`src/rtl/treeval_cmd_arbiter.sv`:
```
// Session arbiter sharing one treeval command path among N_REQ requesters.
// Define TREEVAL_ARB_TIMEOUT_EN to enable the RUN-to-result watchdog.
module treeval_cmd_arbiter #(
  parameter int unsigned N_REQ          = 4,
  parameter int unsigned W_REWARD       = 10,
  parameter int unsigned W_ACTION       = 3,
  parameter int unsigned HOLD_CYCLES    = 16,
  parameter int unsigned TIMEOUT_CYCLES = 1024,
  localparam int unsigned OwnerW        = $clog2(N_REQ)
) (
  input  logic                  clk,
  input  logic                  rst,
  input  logic [N_REQ-1:0]      req_valid,
  input  logic [64*N_REQ-1:0]   req_cmd,
  output logic [N_REQ-1:0]      req_ready,
  output logic                  cmd_valid,
  output logic [63:0]           cmd,
  input  logic                  cmd_ready,
  input  logic                  res_valid,
  input  logic [W_REWARD-1:0]   res_exp,
  input  logic [W_ACTION-1:0]   res_act,
  output logic [N_REQ-1:0]      rsp_valid,
  output logic [W_REWARD-1:0]   rsp_exp,
  output logic [W_ACTION-1:0]   rsp_act,
  output logic                  rsp_abort,
  output logic                  err_timeout,
  output logic [OwnerW-1:0]     owner,
  output logic                  busy
);

  localparam int unsigned HoldW = $clog2(HOLD_CYCLES + 1);
  localparam logic [1:0] CmdRun  = 2'd0;
  localparam logic [1:0] CmdRsvd = 2'd3;

  typedef enum logic [1:0] {StIdle, StSession, StWait} state_e;

  state_e              state_q;
  logic [OwnerW-1:0]   owner_q;
  logic [OwnerW-1:0]   last_owner_q;
  logic                cmd_valid_q;
  logic [63:0]         cmd_q;
  logic [HoldW-1:0]    hold_q;
  logic                run_sent_q;
  logic [N_REQ-1:0]    rsp_valid_q;
  logic [W_REWARD-1:0] rsp_exp_q;
  logic [W_ACTION-1:0] rsp_act_q;
  logic                rsp_abort_q;

  logic                grant_found;
  logic [OwnerW-1:0]   grant_idx;
  logic [OwnerW:0]     rr_sum;
  logic [63:0]         owner_cmd;
  logic                cmd_free;
  logic                owner_acc;

`ifdef TREEVAL_ARB_TIMEOUT_EN
  localparam int unsigned WdW = $clog2(TIMEOUT_CYCLES + 1);
  logic [WdW-1:0] wd_q;
  logic           err_timeout_q;
  assign err_timeout = err_timeout_q;
`else
  assign err_timeout = 1'b0;
`endif

  // Round-robin: scan from last_owner+1, wrapping at N_REQ.
  always_comb begin
    grant_found = 1'b0;
    grant_idx   = '0;
    rr_sum      = '0;
    for (int unsigned k = 1; k <= N_REQ; k++) begin
      rr_sum = {1'b0, last_owner_q} + (OwnerW + 1)'(k);
      if (rr_sum >= (OwnerW + 1)'(N_REQ)) begin
        rr_sum = rr_sum - (OwnerW + 1)'(N_REQ);
      end
      if (!grant_found && req_valid[rr_sum[OwnerW-1:0]]) begin
        grant_found = 1'b1;
        grant_idx   = rr_sum[OwnerW-1:0];
      end
    end
  end

  always_comb begin
    owner_cmd = '0;
    for (int unsigned i = 0; i < N_REQ; i++) begin
      if (owner_q == OwnerW'(i)) begin
        owner_cmd = req_cmd[64*i +: 64];
      end
    end
  end

  // The output register can take a new beat when empty or draining this cycle.
  assign cmd_free  = !cmd_valid_q || cmd_ready;
  assign owner_acc = (state_q == StSession) && req_valid[owner_q] && cmd_free;

  always_comb begin
    req_ready = '0;
    if (state_q == StSession) begin
      req_ready[owner_q] = cmd_free;
    end
  end

  always_ff @(posedge clk) begin
    if (rst) begin
      state_q      <= StIdle;
      owner_q      <= '0;
      last_owner_q <= OwnerW'(N_REQ - 1);
      cmd_valid_q  <= 1'b0;
      cmd_q        <= '0;
      hold_q       <= '0;
      run_sent_q   <= 1'b0;
      rsp_valid_q  <= '0;
      rsp_exp_q    <= '0;
      rsp_act_q    <= '0;
      rsp_abort_q  <= 1'b0;
`ifdef TREEVAL_ARB_TIMEOUT_EN
      wd_q          <= '0;
      err_timeout_q <= 1'b0;
`endif
    end else begin
      rsp_valid_q <= '0;
      rsp_abort_q <= 1'b0;
`ifdef TREEVAL_ARB_TIMEOUT_EN
      err_timeout_q <= 1'b0;
`endif
      if (cmd_valid_q && cmd_ready) begin
        cmd_valid_q <= 1'b0;
      end

      unique case (state_q)
        StIdle: begin
          if (grant_found) begin
            owner_q <= grant_idx;
            hold_q  <= '0;
            state_q <= StSession;
          end
        end

        StSession: begin
          if (owner_acc && owner_cmd[63:62] != CmdRsvd) begin
            cmd_valid_q <= 1'b1;
            cmd_q       <= owner_cmd;
          end
          if (owner_acc && owner_cmd[63:62] == CmdRun) begin
            run_sent_q <= 1'b0;
            hold_q     <= '0;
`ifdef TREEVAL_ARB_TIMEOUT_EN
            wd_q       <= '0;
`endif
            state_q    <= StWait;
          end else if (req_valid[owner_q]) begin
            hold_q <= '0;
          end else if (!cmd_valid_q) begin
            // Idle owner with nothing in flight: release once the hold expires.
            if (hold_q == HoldW'(HOLD_CYCLES - 1)) begin
              hold_q       <= '0;
              rsp_abort_q  <= 1'b1;
              last_owner_q <= owner_q;
              state_q      <= StIdle;
            end else begin
              hold_q <= hold_q + 1'b1;
            end
          end
        end

        StWait: begin
          if (cmd_valid_q && cmd_ready) begin
            run_sent_q <= 1'b1;
          end
          // Results count only once the RUN has left the output register.
          if (run_sent_q && res_valid) begin
            rsp_valid_q[owner_q] <= 1'b1;
            rsp_exp_q            <= res_exp;
            rsp_act_q            <= res_act;
            last_owner_q         <= owner_q;
            state_q              <= StIdle;
          end
`ifdef TREEVAL_ARB_TIMEOUT_EN
          else if (run_sent_q) begin
            if (wd_q == WdW'(TIMEOUT_CYCLES - 1)) begin
              rsp_valid_q[owner_q] <= 1'b1;
              err_timeout_q        <= 1'b1;
              rsp_exp_q            <= '0;
              rsp_act_q            <= '0;
              last_owner_q         <= owner_q;
              state_q              <= StIdle;
            end else begin
              wd_q <= wd_q + 1'b1;
            end
          end
`endif
        end

        default: state_q <= StIdle;
      endcase
    end
  end

  assign cmd_valid = cmd_valid_q;
  assign cmd       = cmd_q;
  assign rsp_valid = rsp_valid_q;
  assign rsp_exp   = rsp_exp_q;
  assign rsp_act   = rsp_act_q;
  assign rsp_abort = rsp_abort_q;
  assign owner     = owner_q;
  assign busy      = (state_q != StIdle);

endmodule

```
`config.mk`:
```
export PLATFORM = asap7
export DESIGN_NAME = treeval_cmd_arbiter
export DESIGN_NICKNAME = d
export VERILOG_FILES = /design/src/rtl/treeval_cmd_arbiter.sv
export SDC_FILE = /design/constraint.sdc
export NUM_CORES = 1
export LEC_CHECK = 0
export BUFFER_PORTS_ARGS = -buffer_cell BUFx2_ASAP7_75t_R
export CAP_MARGIN = 20
export CORE_UTILIZATION = 53
export CORNER = WC
export DETAILED_ROUTE_END_ITERATION = 8
export MAX_ROUTING_LAYER = M5
export PLACE_DENSITY = 0.88
export SLEW_MARGIN = 20
export SYNTH_ARGS = -nofsm -noshare
export SYNTH_HDL_FRONTEND = slang
export SYNTH_SLANG_ARGS = --single-unit
export TNS_END_PERCENT = 1
```
`constraint.sdc`:
```
# times in ps, capacitances in fF
create_clock -name clk -period 910 [get_ports clk]
set_input_delay 136.5 -clock clk [delete_from_list [all_inputs] [get_ports clk]]
set_output_delay 136.5 -clock clk [all_outputs]
set_load 3 [all_outputs]
```
==> reports/results.ini, run 1 <==
[clocking]
cts_resized=0
cts_tree=built
post-cts-setup-buffers=0
path_clk_slew_ps=42
clk_latency_ps=97
numCtsBuffers=9
cts-root-buf=BUFx4
clock-sinks=95
holdBufCountCts=0
cts_buffer_depth=2
h-tree-depth=3

[global_route]
grt_pass1_wl_um=4273
overflow=0
grt_usage=0.1730
first_global_vias=8783
grt_max_degree=89

[sta]
hold_ws_ps=83.30
slew_viol_final=0
postLayoutSetupSlackWorst_ps=264.9
finClkSkew_ps=6.041
final_hold_viol_count=0
tns_ps=0
finalCriticalPeriod_ps=645.1
period_share=0.7089
fmax_mhz=1550
rsz0062_at_grt=false
tightest_slew_ps=266.3
setup_viol=0
slew_headroom=0.1680

[power]
p_leak_nw=1579
ir_drop_mv=0.9906
power_w=0.0003283
power_density_nw_per_um2=2545

[synthesis]
syn_avg_cell_area_sq_um=0.1102
yosys_register_bits=95
synth_cells=932
synth_cell_types=31
syn-num-nets=1209
ys_seq_area_frac=0.2696
synthArstFlopShare=0
synth_ff_type=DFFHQNx1
yosysWarnings=1
syn-cell-area_sq_um=102.7

[status]
outcome=completed

[route]
ant_nets=0
vias=9291
wl_um=2848
via_per_inst=6.986
drtIter0Drc=269
drc=0
drtPass1Iterations=4
drt-wirelength-per-cell_um=2.141

[floorplanning]
num_io_pins=368
start_util=0.5377
coreArea_sq_um=191.1
die_height_um=15.92
die-area_sq_um=253.5
rows=51
die_w_um=15.92

[worst_setup_path]
r2r_start=owner[1]
slowest_delay_ps=189
crit_path_end_kind=flop
cp_common_cell=OA211x2
slowest_stage=DFFHQNx3
critPathKind=flop to flop
ff2ff_setup_slack_ps=265
cp_data_arrival_time_ps=714
worstRegToRegCells=6
required_ps=979
startpoint_type=flop
crit_chain=NAND2x1, OA211x2, OR4x1, BUFx3, OA211x2, AOI211x1
crit_fanout=63
r2r-end=cmd[19]

[cells_and_area]
syn2layout_area_growth_pct=25.56
antenna_cells=0
final_nets=1500
drive_gt1_frac=0.5163
fin_util=0.6751

[min_path]
hold_start=res_valid
min_path_type=primary input to flop
worstHoldEndpoint=state_q[1]
hold_depth=4

[placement]
place_ws_ps=301.7
io_buffers=366
place.gp.congestion=0.6852
place_hpwl_um=2225

[flow_run]
drv_cap=0

## area by class of cell
type	instances	area (sq um)
clock buffers	15	2.347
well taps	102	2.974
flip-flops and latches	95	27.75
inverters	232	10.16
fillers	1045	62.10
clock inverters	1	0.1021
multi-input cells	504	57.10
repair buffers	380	28.53
tie cells	1	0.04374
## power breakdown
group	total (W)	internal (W)	switching, W
combinational	0.000132	0.0000640	0.0000663
sequential	0.000123	0.000114	0.00000900
clock	0.0000736	0.0000400	0.0000336
total	0.000328	0.000218	0.000109
## metal layers
| layer | vias up | global-route usage | share of wire | wire [um] |
|---|---|---|---|---|
| M7 | - | - | 0 | 0 |
| M6 | 0 | - | 0 | 0 |
| M5 | 0 | 0.06619 | 0.085 | 243 |
| M4 | 203 | 0.07431 | 0.17 | 481 |
| M3 | 777 | 0.2409 | 0.42 | 1209 |
| M2 | 4612 | 0.2769 | 0.32 | 914 |
| M1 | 3699 | - | - | - |
## kinds of logic (layout without fill, tap and decap cells)
logic type | count (synthesis) | count (layout) | share of synthesized area
and+or+nand+nor | 199 | 199 | 0.1745
DFF | 95 | 95 | 0.2696
AOI/OAI and AO/OA | 305 | 305 | 0.3812
buffers and inverters | 332 | 628 | 0.1743
other | 1 | 1 | 0.0004257
## sequential cells by signal, summed over array words and instances, names as in the netlist
register      cells
last_owner_q      2
rsp_act           3
rsp_abort         1
state_q           2
cmd              64
run_sent_q        1
cmd_valid         1
owner             2
rsp_exp          10
hold_q            5
rsp_valid         4
## through the flow
step | cells | instance area, sq um
finish | 1330 | 129.0
floorplan | 932 | 102.7
global route | 1330 | 129.0
global placement | 1310 | 125.7
detailed placement | 1310 | 125.7
CTS | 1326 | 128.1
## worst max path at each step
stage / startpoint / end / slack [ps]
finish: owner[1] / cmd[19] / 265
global route: owner[1] / cmd[19] / 252
CTS: owner[1] / req_ready[0] / 211
detailed placement: owner[1] / cmd[50] / 302
global placement: owner[1] / cmd[36] / 310
floorplan: owner[1] / req_ready[2] / 418
## cells in the final DEF, fill, tap and decap left out, drive strengths merged
cell type,synthesis,layout
AND2,6,6
AND3,12,12
AND4,1,1
AND5,2,2
AO21,9,9
AO22,3,3
AO221,4,4
AO32,4,4
AOI21,2,2
AOI211,62,62
AOI221,1,1
BUF,100,395
DFFHQN,95,95
INV,232,233
NAND2,135,135
NAND3,1,1
NOR2,8,8
NOR3,2,2
OA21,3,3
OA211,210,210
OA22,1,1
OAI21,6,6
OR2,14,14
OR3,8,8
OR4,8,8
OR5,2,2
TIELO,1,1
## critical path: cells and delay by family (launching register included)
kind                   cells  cell delay, ps
AOI/OAI and AO/OA          3             205
and+or+nand+nor            2             105
DFF                        1             189
buffers and inverters      1              76
## cell usage after synthesis (all sizes together), types with 3 or more instances
master / count / share of area
OA211: 210 / 0.24
OR2: 14 / 0.012
INV: 232 / 0.099
OA21: 3 / 0.0030
AND3: 12 / 0.010
OR3: 8 / 0.0068
OAI21: 6 / 0.0068
BUF: 100 / 0.075
AO32: 4 / 0.0045
NAND2: 135 / 0.12
AO221: 4 / 0.0057
OR4: 8 / 0.0079
AO21: 9 / 0.0077
NOR2: 8 / 0.0068
AOI211: 62 / 0.11
DFFHQN: 95 / 0.27
AO22: 3 / 0.0038
AND2: 6 / 0.0051
Power figures use the tool's default switching activity.
==> inputs of run 2 (changes only) <==
- CORE_UTILIZATION: 53 -> 45
- PLACE_DENSITY: 0.88 -> 0.8
- clock period: 910 -> 580 ps (I/O delays scaled with it)
==> run 2 against run 1 <==
Net effect:
- combinational power up 58%
- clock skew up 0.22 ps
- total power up 63%
- register-to-register slack worse by 230 ps
- non-clock buffer count up 12
- critical path type is now flop to primary output
- sequential share of layout area down 0.25 points
- flip-flop and latch count unchanged
- global-route usage down 2.2 points
- cell count up 1.5%
- via count down 0.67%
- critical path depth unchanged
- sequential power up 54%
==> reports/results.ini, run 2 (synthesized netlist as in run 1, its figures left out) <==
[global_route]
grt_usage=0.1514  ; was 0.1730
use_m2=0.2547  ; was 0.2769
grt_busiest_layer=M2  ; unchanged
grtUsagem4=0.07465  ; was 0.07431
overflow=0  ; unchanged
grt_max_degree=85  ; was 89
first_global_vias=8738  ; was 8783
grt_pass1_wl_um=4436  ; was 4273 um
m3_usage=0.1961  ; was 0.2409

[cells_and_area]
layout.cells.non_filler=1350  ; was 1330
num-fill-cells=1219  ; was 1045
seq_area_sq_um=27.75  ; unchanged
mostFrequentLayoutCell=BUFx2  ; unchanged
final_cell_mix=379 x BUFx2, 231 x INVx1, 210 x OA211x2  ; was 366 x BUFx2, 231 x INVx1, 210 x OA211x2
drive_gt1_frac=0.5210  ; was 0.5163
final_nets=1512  ; was 1500
multiInputGateArea_sq_um=57.10  ; unchanged
largest_register_ffs=64  ; unchanged
syn2layout_area_growth_pct=27.06  ; was 25.56%
antenna_cells=0  ; unchanged

[placement]
dp.cells=1331  ; was 1310
io_buffers=366  ; unchanged
place_hpwl_um=2261  ; was 2225 um
place.gp.congestion=0.6663  ; was 0.6852

[clocking]
cts-root-buf=BUFx4  ; unchanged
path_clk_slew_ps=42  ; about the same
cts_tree=built  ; unchanged
clock-sinks=95  ; unchanged
cts_buffer_depth=2  ; unchanged
clk_latency_ps=96  ; was 97 ps
h-tree-depth=3  ; unchanged
numCtsBuffers=9  ; unchanged

[worst_setup_path]
crit_fanout=8  ; was 63
cp_data_arrival_time_ps=464  ; was 714 ps
required_ps=493  ; was 979 ps
crit_path_end_kind=primary output  ; was flop
startpoint_type=flop  ; unchanged
critPathKind=flop to primary output  ; was flop to flop

[route]
route.m4.wl_um=436  ; was 481 um
vias=9229  ; was 9291
drtIter0Drc=263  ; was 269
via_per_inst=6.836  ; was 6.986
drtPass1Iterations=4  ; unchanged
m2_length_um=1075  ; was 914 um
drt-wirelength-per-cell_um=2.139  ; was 2.141 um
ant_nets=0  ; unchanged
m3_length_um=1182  ; was 1209 um
wl_um=2888  ; was 2848 um
drc=0  ; unchanged

[sta]
finalCriticalPeriod_ps=550.5
slew_viol_final=0  ; unchanged
slew_headroom=0.2190  ; was 0.1680
tightest_slew_ps=249.9  ; was 266.3 ps
tns_ps=0  ; unchanged
final_hold_viol_count=0  ; unchanged
finClkSkew_ps=6.261  ; was 6.041 ps
period_share=0.9491
setup_viol=0  ; unchanged
fmax_mhz=1817
rsz0062_at_grt=false  ; unchanged

[floorplanning]
start_util=0.4592  ; was 0.5377
rows=55  ; was 51
num_io_pins=368  ; unchanged
die_w_um=17.11  ; was 15.92 um
die-area_sq_um=292.8  ; was 253.5 sq um
die_height_um=17.11  ; was 15.92 um
coreArea_sq_um=223.7  ; was 191.1 sq um

[power]
p_leak_nw=1604  ; was 1579 nW
power_density_nw_per_um2=4104  ; was 2545 nW/um^2
ir_drop_mv=1.521  ; was 0.9906 mV

[status]
outcome=completed  ; unchanged

[min_path]
min_path_type=primary input to flop  ; unchanged

[flow_run]
drv_cap=0  ; unchanged

## run 2: cell count changes in the layout (fill, tap and decap cells not counted)
cell and delta:
BUFx6f +6, BUFx24 +2, BUFx2 +13, BUFx16f -2
BUFx5 -1, INVx5 -1, BUFx3 -2, BUFx4f -3
## run 2: final cells by class
type | instances | share of cell area
Multi-Input combinational cell | 504 | 0.4373
Timing Repair Buffer | 392 | 0.2246
Sequential cell | 95 | 0.2125
Inverter | 232 | 0.07784
Tap cell | 110 | 0.02457
Clock buffer | 16 | 0.02278
Tie cell | 1 | 0.0003350
## run 2: stage by stage
step             util  setup WS [ps]  instance area (sq um)  hold WS (ps)  total power (W)
6_report       0.5835          29.50                  130.5         33.88        0.0005357
5_1_grt        0.5835          3.694                  130.5         26.83        0.0005533
4_1_cts        0.5821          14.81                  130.2         29.16        0.0005370
3_5_place_dp   0.5685          55.17                  127.2         84.65        0.0004056
3_3_place_gp   0.5672          69.38                  126.9         85.28        0.0004044
2_1_floorplan       -          131.2                  102.7         82.47        0.0003499
## run 2: routing by layer
layer  vias up  share of wire
M7           -              0
M6           0              0
M5           0          0.067
M4         181           0.15
M3         690           0.41
M2        4635           0.37
M1        3723              -
## run 2: critical path, stage by stage (launching register included)
cell,delay [ps]
DFFHQNx1,128
INVx1,59
AND2x2,45
INVx1,19
NOR2x1,34
AND3x1,43
BUFx2,38
## run 2: power by group
group	total, W	switching, W	internal [W]
Sequential	0.000190	0.0000116	0.000179
Combinational	0.000209	0.000107	0.000101
Clock	0.000136	0.0000538	0.0000821
Total	0.000536	0.000172	0.000362
## run 2: path summary, 6_finish.rpt
kind	start	end	cells past startpoint	slack [ps]
max	state_q[0]	req_ready[2]	6	29
min	res_valid	state_q[1]	4	34
max reg2reg	owner[1]	cmd[31]	6	36
min reg2reg	cmd[22]	cmd[22]	1	85
## run 2: timing repair
action | 4_1_cts | 5_1_grt
resized for setup | 3 | 0
setup buffers | 0 | 3
hold buffers | 0 | 0
setup endpoints to repair | 2 | 2
